===== config.mk =====
export PLATFORM = asap7
export DESIGN_NAME = calc_sequencer
export DESIGN_NICKNAME = d
export VERILOG_FILES = /design/src/rtl/calc_pkg.sv /design/src/rtl/calc_alu.sv /design/src/rtl/calc_sequencer.sv
export SDC_FILE = /design/constraint.sdc
export NUM_CORES = 2
export LEC_CHECK = 0
export BUFFER_PORTS_ARGS = -buffer_cell BUFx2_ASAP7_75t_R
export CAP_MARGIN = 5
export CORE_ASPECT_RATIO = 0.9
export CORE_MARGIN = 1
export CORE_UTILIZATION = 57
export CORNER = TC
export CTS_CLUSTER_SIZE = 28
export DETAILED_ROUTE_END_ITERATION = 8
export PLACE_DENSITY_LB_ADDON = 0.12
export SLEW_MARGIN = 20
export SYNTH_ARGS = -nofsm -noshare
export SYNTH_HDL_FRONTEND = slang
export SYNTH_SLANG_ARGS = --single-unit

===== constraint.sdc =====
# times in ps, capacitances in fF
create_clock -name clock -period 7720 [get_ports clock]
set_input_delay 386 -clock clock [delete_from_list [all_inputs] [get_ports clock]]
set_output_delay 386 -clock clock [all_outputs]
set_load 5 [all_outputs]

===== src/rtl/calc_pkg.sv =====
// Shared key codes, state encoding and operator encoding for the calculator sequencer.
// Operator codes double as the ALU opcode.
package calc_pkg;

    typedef enum logic [2:0] {
        ST_INITIAL   = 3'd0,
        ST_OPERAND_F = 3'd1,
        ST_OPERATION = 3'd2,
        ST_OPERAND_S = 3'd3,
        ST_RESULT    = 3'd4,
        ST_ERROR     = 3'd5
    } state_e;

    typedef enum logic [1:0] {
        OP_ADD = 2'd0,
        OP_SUB = 2'd1,
        OP_MUL = 2'd2,
        OP_DIV = 2'd3
    } op_e;

    localparam logic [3:0] KEY_ADD   = 4'hA;
    localparam logic [3:0] KEY_SUB   = 4'hB;
    localparam logic [3:0] KEY_MUL   = 4'hC;
    localparam logic [3:0] KEY_DIV   = 4'hD;
    localparam logic [3:0] KEY_EQUAL = 4'hE;
    localparam logic [3:0] KEY_CLEAR = 4'hF;

    function automatic logic is_digit(input logic [3:0] key);
        return key <= 4'd9;
    endfunction

    function automatic logic is_operator(input logic [3:0] key);
        return (key >= KEY_ADD) && (key <= KEY_DIV);
    endfunction

    function automatic op_e key_to_op(input logic [3:0] key);
        op_e op;
        case (key)
            KEY_SUB: op = OP_SUB;
            KEY_MUL: op = OP_MUL;
            KEY_DIV: op = OP_DIV;
            default: op = OP_ADD;
        endcase
        return op;
    endfunction

endpackage


===== src/rtl/calc_alu.sv =====
// Combinational unsigned ALU; results wrap modulo 2^WIDTH.
// A zero divisor passes operand a through and raises div_by_zero.
module calc_alu
    import calc_pkg::*;
#(
    parameter int WIDTH = 32
) (
    input  logic [WIDTH-1:0] a,
    input  logic [WIDTH-1:0] b,
    input  op_e              op,
    output logic [WIDTH-1:0] result,
    output logic             div_by_zero
);

    always_comb begin
        result      = a;
        div_by_zero = 1'b0;
        case (op)
            OP_ADD: result = a + b;
            OP_SUB: result = a - b;
            OP_MUL: result = a * b;
            OP_DIV: begin
                if (b == '0) begin
                    div_by_zero = 1'b1;
                end else begin
                    result = a / b;
                end
            end
            default: result = a;
        endcase
    end

endmodule


===== src/rtl/calc_sequencer.sv =====
// Keypad calculator sequencer: edge-detects key presses, runs the entry FSM and
// holds both operands; arithmetic is delegated to calc_alu.
//
// state        | meaning
// INITIAL      | waiting for first digit
// OPERAND_F    | entering first operand
// OPERATION    | operator latched, waiting for second operand
// OPERAND_S    | entering second operand (display shows it)
// RESULT       | result in operand_f, '=' repeats last op
// ERROR        | division by zero, only clear accepted
module calc_sequencer
    import calc_pkg::*;
#(
    parameter int WIDTH      = 32,
    parameter int MAX_DIGITS = 9
) (
    input  logic             clock,
    input  logic             reset,
    input  logic [3:0]       button,
    input  logic             is_pressed_next,
    output logic [WIDTH-1:0] operand_f,
    output logic [WIDTH-1:0] operand_s,
    output logic             show_second,
    output logic             error,
    output logic [2:0]       state
);

    localparam int CW = $clog2(MAX_DIGITS + 1);
    localparam logic [CW-1:0] MAX_CNT = CW'(MAX_DIGITS);
    localparam logic [CW-1:0] ONE_CNT = CW'(1);

    state_e           state_q, state_d;
    op_e              op_q, op_d;
    logic [WIDTH-1:0] operand_f_q, operand_f_d;
    logic [WIDTH-1:0] operand_s_q, operand_s_d;
    logic [CW-1:0]    count_q, count_d;
    logic             prev_q;

    logic             press;
    logic [WIDTH-1:0] digit_val;
    logic [WIDTH-1:0] accum_f;
    logic [WIDTH-1:0] accum_s;
    logic [WIDTH-1:0] alu_result;
    logic             alu_div_zero;
    logic             can_accum;

    calc_alu #(.WIDTH(WIDTH)) u_alu (
        .a           (operand_f_q),
        .b           (operand_s_q),
        .op          (op_q),
        .result      (alu_result),
        .div_by_zero (alu_div_zero)
    );

    assign press     = is_pressed_next & ~prev_q;
    assign digit_val = {{(WIDTH-4){1'b0}}, button};
    assign accum_f   = operand_f_q * WIDTH'(10) + digit_val;
    assign accum_s   = operand_s_q * WIDTH'(10) + digit_val;
    assign can_accum = count_q < MAX_CNT;

    always_comb begin
        state_d     = state_q;
        op_d        = op_q;
        operand_f_d = operand_f_q;
        operand_s_d = operand_s_q;
        count_d     = count_q;

        if (press && button == KEY_CLEAR) begin
            state_d     = ST_INITIAL;
            op_d        = OP_ADD;
            operand_f_d = '0;
            operand_s_d = '0;
            count_d     = '0;
        end else begin
            case (state_q)
                ST_INITIAL: begin
                    if (press && is_digit(button)) begin
                        operand_f_d = digit_val;
                        count_d     = ONE_CNT;
                        state_d     = ST_OPERAND_F;
                    end
                end
                ST_OPERAND_F: begin
                    if (press && is_digit(button) && can_accum) begin
                        operand_f_d = accum_f;
                        count_d     = count_q + ONE_CNT;
                    end else if (press && is_operator(button)) begin
                        op_d    = key_to_op(button);
                        state_d = ST_OPERATION;
                    end
                end
                ST_OPERATION: begin
                    if (press && is_operator(button)) begin
                        op_d = key_to_op(button);
                    end else if (press && is_digit(button)) begin
                        operand_s_d = digit_val;
                        count_d     = ONE_CNT;
                        state_d     = ST_OPERAND_S;
                    end
                end
                ST_OPERAND_S: begin
                    if (press && is_digit(button)) begin
                        if (can_accum) begin
                            operand_s_d = accum_s;
                            count_d     = count_q + ONE_CNT;
                        end
                    end else if (press && alu_div_zero) begin
                        state_d = ST_ERROR;
                    end else if (press && button == KEY_EQUAL) begin
                        operand_f_d = alu_result;
                        state_d     = ST_RESULT;
                    end else if (press && is_operator(button)) begin
                        // Chaining: fold the pending op before latching the new one.
                        operand_f_d = alu_result;
                        operand_s_d = '0;
                        op_d        = key_to_op(button);
                        count_d     = '0;
                        state_d     = ST_OPERATION;
                    end
                end
                ST_RESULT: begin
                    if (press && button == KEY_EQUAL) begin
                        if (alu_div_zero) begin
                            state_d = ST_ERROR;
                        end else begin
                            operand_f_d = alu_result;
                        end
                    end else if (press && is_operator(button)) begin
                        op_d        = key_to_op(button);
                        operand_s_d = '0;
                        count_d     = '0;
                        state_d     = ST_OPERATION;
                    end else if (press && is_digit(button)) begin
                        operand_f_d = digit_val;
                        operand_s_d = '0;
                        count_d     = ONE_CNT;
                        state_d     = ST_OPERAND_F;
                    end
                end
                ST_ERROR: begin
                    state_d = ST_ERROR;
                end
                default: state_d = ST_INITIAL;
            endcase
        end
    end

    always_ff @(posedge clock) begin
        // Tracks the key level even in reset so a held key is not seen as a press on release.
        prev_q <= is_pressed_next;
        if (reset) begin
            state_q     <= ST_INITIAL;
            op_q        <= OP_ADD;
            operand_f_q <= '0;
            operand_s_q <= '0;
            count_q     <= '0;
        end else begin
            state_q     <= state_d;
            op_q        <= op_d;
            operand_f_q <= operand_f_d;
            operand_s_q <= operand_s_d;
            count_q     <= count_d;
        end
    end

    assign operand_f   = operand_f_q;
    assign operand_s   = operand_s_q;
    assign show_second = (state_q == ST_OPERAND_S);
    assign error       = (state_q == ST_ERROR);
    assign state       = state_q;

endmodule


== After elaboration in Yosys (flattened, before gate mapping) ==
Cells that the tools add are included.
Widths: inputs -> output; s select.

* Register bits: 74
* Output and inout port bits: 69

* $add $sub $neg: 5
* Multiply operators: 3
* Div/mod/pow operators: 1
* Magnitude comparators: 4
* Eq/ne operators: 29
* Mux-type cells: 55
* Bitwise logic cells: 2
* Reduce and logical (&&, ||, !) cells: 20

{| class="wikitable"
|+ Operators by type and width
! operator !! count
|-
| $mux 32 || 20
|-
| $pmux 32 s4 || 2
|-
| $pmux 32 s3 || 1
|-
| $add 32x4->32 || 2
|-
| $mul 32x3->31 const B || 2
|-
| $mux 4 || 10
|-
| $mux 3 || 11
|-
| $add 32x32->32 || 1
|-
| $div 32x32->32 || 1
|-
| $logic_not 32->1 || 1
|-
| $mul 32x32->32 || 1
|-
| $sub 32x32->32 || 1
|-
| $ne 3x3->1 const B || 7
|-
| $eq 4x4->1 const B || 5
|-
| $pmux 4 s5 || 1
|-
| $pmux 3 s6 || 1
|-
| $ne 2x2->1 const B || 7
|-
| $mux 2 || 5
|-
| $reduce_and 9->1 || 1
|-
| $le 4x4->1 const B || 2
|-
| $pmux 2 s4 || 1
|-
| $reduce_and 8->1 || 1
|-
| $reduce_bool 4->1 || 2
|-
| $logic_and 1x1->1 || 7
|-
| 21 further kinds || 26
|}

== Logic depth before layout (Yosys ltp) ==
* Word-level depth: 8
* Mapped depth: 291

== Hierarchy ==
Synthesis repeated with hierarchy kept, for this count alone.

* Cells, all modules: 10199
* Area total of the unflattened synthesis: 1159.577 sq um

{| class="wikitable"
|+ Modules (own cells, without submodules)
! module !! times used !! cells each !! area an instance (sq um)
|-
| calc_alu || 1 || 8515 || 968.097
|-
| calc_sequencer || 1 || 1684 || 191.479
|}

== Worst setup path after synthesis ==
Ideal clock, no wire load.

* Kind: flip-flop to flip-flop
* Start: reg operand_s_q[0], in the netlist operand_s[0]
* End: reg operand_f_q[0], in the netlist operand_f[0]
* Library setup time: 17.9 ps
* Arrival time: 8559.3 ps
* Data required time: 7702.1 ps
* Slack: -857.1 ps
* Stages on the path, launching flop included: 282
* Path buffers: 42
* Clock period less this slack: 8577.1 ps
* Path through: DFFHQNx1 -> BUFx2 -> INVx1 -> BUFx2 -> BUFx2 -> BUFx2 -> BUFx2 -> BUFx2 -> BUFx4f -> BUFx3 -> BUFx2 -> AND2x2 -> FAx1 -> INVx1 -> MAJx2 -> OR3x1 -> NAND2x1 -> FAx1 -> [... 246 more ...] -> AO21x1 -> AO21x1 -> AO21x1 -> AO21x1 -> AOI211x1 -> OA211x2 -> BUFx4f -> OR2x2 -> BUFx6f -> AND2x2 -> XNOR2x2 -> XNOR2x2 -> AND5x1 -> OA31x2 -> OA21x2 -> OA211x2 -> OA31x2 -> OA21x2

* Longest elaborated chain between the ends: 8
* Elaborated cells between the ends (all ways): 20
* Those cells by class: add/sub: 2; mul: 1; div: 1; eq/ne: 2; mux: 11; reduce/logical: 3

{| class="wikitable"
|+ Ends and longest elaborated chain
! what !! line !! text
|-
| from (decl) || calc_sequencer.sv:35 || <nowiki>logic [WIDTH-1:0] operand_s_q, operand_s_d;</nowiki>
|-
| from (signal assigned) || calc_sequencer.sv:161 || <nowiki>operand_s_q <= operand_s_d;</nowiki>
|-
| $div 32x32->32 or $logic_not 32->1 (tied branches) || calc_alu.sv:26, calc_alu.sv:23 ||
|-
| $mux 32 || calc_alu.sv:23 || <nowiki>if (b == '0) begin</nowiki>
|-
| $pmux 32 s4 || calc_alu.sv:18 || <nowiki>case (op)</nowiki>
|-
| $mux 32 || calc_sequencer.sv:112 || <nowiki>end else if (press && is_operator(button)) begin</nowiki>
|-
| $mux 32 || calc_sequencer.sv:109 || <nowiki>end else if (press && button == KEY_EQUAL) begin</nowiki>
|-
| $mux 32 || calc_sequencer.sv:107 || <nowiki>end else if (press && alu_div_zero) begin</nowiki>
|-
| $mux 32 || calc_sequencer.sv:102 || <nowiki>if (press && is_digit(button)) begin</nowiki>
|-
| $pmux 32 s4 || calc_sequencer.sv:75 || <nowiki>case (state_q)</nowiki>
|-
| to (signal assigned) || calc_sequencer.sv:160 || <nowiki>operand_f_q <= operand_f_d;</nowiki>
|-
| to (decl) || calc_sequencer.sv:34 || <nowiki>logic [WIDTH-1:0] operand_f_q, operand_f_d;</nowiki>
|}

Parallel ways exist; a longest one is shown, timed or not. The select of a mux whose other input is x is not followed.
A chain may end at the register's enable or synchronous reset.

== Worst setup path after layout ==
* Start: reg operand_s_q[11], in the netlist operand_s[11]
* End: reg operand_f_q[0], in the netlist operand_f[0]

The elaborated chain is that of the path after synthesis.

==> results.cfg <==
[critical_path]
ff2ff_path_depth = 255
r2r_slack_ps = 3
path_depth = 255
endpoint_kind = flip-flop
worstSetupStartpoint = operand_s[11]
crit_path_start_kind = flip-flop
critical-path-top-delay-family = compound AO/OA/AOI/OAI gates
critPathArrivalTime_ps = 7760
worstSetupEndpoint = operand_f[0]
cp.required_ps = 7763
cp_max_fo = 10
slowest_stage = DFFHQNx3
reg2reg_from = operand_s[11]
worst-setup-path-type = reg2reg
reg2reg_to = operand_f[0]
critPathBufInv = 25
crit_top_cell = XNOR2x2
slowest_delay_ps = 69

[layout]
design_area_um2 = 1190
multi_input_area_um2 = 1020
syn_to_final_growth_pct = 4.44
nets = 10800
regArea_um2 = 22.5
diodes = 0
drive_gt1_share_pct = 48.8
fillers = 11100

[logic_synthesis]
synth_ff_type = DFFHQNx1
postSynthAreaPerCell_um2 = 0.112
ys_ff_latch = 74
netlist_area_um2 = 1140
syn_inst = 10200
syn_nets = 10600
ys_warn_count = 1
ys_seq_area_share_pct = 1.89
synth_cell_types = 58
synthArstFlopShare_pct = 0

[drt]
drt-m2-wl_mm = 12.2
dr.pass1.iters = 6
m4_wirelength_mm = 7.01
wl_per_cell_um = 3.53
wl_m3_mm = 17.5
ant_nets = 0
dr_total_vias = 101000
via_per_inst = 9.39
drcViolationCount = 0
drt-total-wl_mm = 38.0
drt-initial-drc-count = 2517

[place]
gp_congestion = 0.667
dpl_cell_area_um2 = 1160
dpl_worst_slack_ps = -109
port_buffers = 75
hpwl_mm = 28.3

[global_route]
grt_pass1_wl_mm = 53.1
overflow = 0
track_usage_pct = 19.8
grt_pass1_vias = 85700
grt_max_degree = 89

[sta]
finalCriticalPeriod_ps = 7717
fmax_ghz = 0.130
maxSlewHeadroom_pct = 18.5
finalSetupViolCount = 0
skew_ps = 7.11
rsz0062_at_grt = true
tightest_slew_ps = 261
drv_slew = 0
finalWorstSetupSlack_ps = 3.24
period_share_pct = 100
hold_ws_ps = 91.8
hold_violations = 0

[flow_run]
maxCapViolations = 0

[floorplan]
start_util_pct = 57.5
die_x_um = 49.1
core_area_um2 = 1980
io_pins = 76
rows = 156
dieHeight_um = 44.4
die-area_um2 = 2180

[clocking]
cts_buffers = 9
cts_max_path_buffers = 2
cts_root_buf = BUFx16f
cts.sinks = 74
clock_latency_ps = 56
hold_buffers = 0
h-tree-depth = 3
cts_tree = done
clkSlewWorstSetupHoldPaths_ps = 13

[outcome]
run_status = finished clean

[hold_path]
worstHoldPathType = reg2reg
## synthesized netlist by cell type, types with 10 or more instances
| cell | n | area [um2] |
|---|---|---|
| AND4x1 | 119 | 12.1 |
| DFFHQNx1 | 74 | 21.6 |
| BUFx4f | 68 | 7.93 |
| BUFx6f | 42 | 6.12 |
| OR4x1 | 75 | 7.65 |
| XNOR2x1 | 22 | 3.85 |
| OR5x1 | 16 | 1.87 |
| NAND3x1 | 78 | 12.5 |
| AO31x2 | 32 | 7.46 |
| BUFx3 | 91 | 7.96 |
| AO22x1 | 49 | 6.43 |
| OR2x2 | 259 | 22.7 |
| MAJx2 | 416 | 54.6 |
| AND2x2 | 750 | 65.6 |
| XOR2x2 | 242 | 38.8 |
| AND3x1 | 324 | 28.3 |
| AOI21x1 | 208 | 24.3 |
| AND5x1 | 70 | 8.16 |
| AO21x1 | 609 | 53.3 |
| OA21x2 | 516 | 52.7 |
| OA22x2 | 40 | 5.83 |
| AO211x2 | 54 | 12.6 |
| NOR3x1 | 57 | 9.14 |
| AO221x1 | 138 | 20.1 |
| AOI22x1 | 38 | 5.54 |
| AO32x1 | 123 | 14.3 |
| AOI211x1 | 64 | 11.2 |
| NOR2x1 | 833 | 72.9 |
| OAI22x1 | 58 | 8.46 |
| OR3x1 | 242 | 21.2 |
| OA31x2 | 78 | 17.1 |
| AOI221x1 | 35 | 7.14 |
| OA211x2 | 240 | 28.0 |
| BUFx2 | 516 | 37.6 |
| NAND2x1 | 545 | 47.7 |
| OAI21x1 | 242 | 28.2 |
| FAx1 | 435 | 88.8 |
| XNOR2x2 | 1270 | 204 |
| AO222x2 | 10 | 1.75 |
| INVx1 | 1000 | 43.7 |
| AND3x2 | 10 | 1.02 |
## cells by family after synthesis
family | Yosys count | share of synthesized area (%)
AO/OA/AOI/OAI | 2576 | 27.3
XOR/XNOR | 1535 | 21.6
adder cells (fa/ha/maj) | 851 | 12.6
buffers and inverters | 1722 | 9.12
flip-flops | 74 | 1.89
AND/OR/NAND/NOR | 3394 | 27.5
## sequential cells by signal (all words and copies together), names as in the netlist
register and cells:
count_q 4, op_q 2, operand_f 32, operand_s 32
prev_q 1, state 3
## metrics by stage
stage                     util, %  std cells  setup TNS (ps)
after floorplan                 -      10200            -672
after global placement       58.3      10500           -33.2
after detailed placement     58.3      10500            -109
after CTS                    58.7      10500               0
after global routing         60.0      10800            -237
final                        60.0      10800               0
## timing repair
item	4_1_cts	5_1_grt
setup buffers	22	214
gates cloned	9	14
pin swaps	21	221
endpoints found under the setup margin	2	2
gates resized for setup	10	108
## placed cells by master (no fill, tap or decap), types with 56 or more instances in the layout
| cell type | n |
|---|---|
| AND5x1 | 56 |
| NAND3x1 | 76 |
| BUFx6f | 93 |
| OA31x2 | 78 |
| BUFx2 | 83 |
| AOI21x1 | 208 |
| AO21x1 | 589 |
| OR4x1 | 75 |
| FAx1 | 435 |
| NAND2x1 | 539 |
| OAI21x1 | 243 |
| AOI211x1 | 64 |
| OAI22x1 | 58 |
| XNOR2x2 | 1270 |
| OA211x2 | 242 |
| OA21x2 | 519 |
| XOR2x2 | 242 |
| MAJx2 | 416 |
| AO32x1 | 122 |
| NOR2x1 | 830 |
| INVx1 | 968 |
| OR2x2 | 258 |
| AND3x1 | 312 |
| AND4x1 | 115 |
| AND2x2 | 725 |
| BUFx3 | 739 |
| AO221x1 | 136 |
| NOR3x1 | 56 |
| OR3x1 | 242 |
## area by class of cell
class | instances | share of cell area (%)
inverter | 1001 | 3.73
timing repair buffer | 923 | 7.19
clock buffer | 12 | 0.303
tap | 391 | 0.958
multi-input combinational | 8369 | 85.9
sequential | 74 | 1.89
clock inverter | 4 | 0.0318
## routing by layer
| metal | part of all wire [%] | track usage, % | vias to the layer above |
|---|---|---|---|
| M7 | 0 | 0 | - |
| M6 | 0.27 | 0.212 | 0 |
| M5 | 3.2 | 3.72 | 50 |
| M4 | 18 | 8.10 | 961 |
| M3 | 46 | 39.0 | 9940 |
| M2 | 32 | 45.7 | 56200 |
| M1 | - | - | 34000 |
## worst min-delay path by stage
stage | startpoint | end | slack (ps) | cells after the start
3_5_place_dp | count_q[2] | count_q[2] | 91 | 3
3_3_place_gp | count_q[2] | count_q[2] | 89 | 3
4_1_cts | count_q[2] | count_q[2] | 91 | 3
6_report | count_q[2] | count_q[2] | 92 | 3
2_1_floorplan | count_q[2] | count_q[2] | 87 | 3
5_1_grt | count_q[2] | count_q[2] | 96 | 3
## tightest hold or removal path: stages (launching register included)
cell	delay, ps
DFFHQNx1	54
INVx1	12
AO32x1	20
AND2x2	18
Power is not shown: default switching activity piles up to over one toggle a cycle in this logic, so the estimate is an artifact.
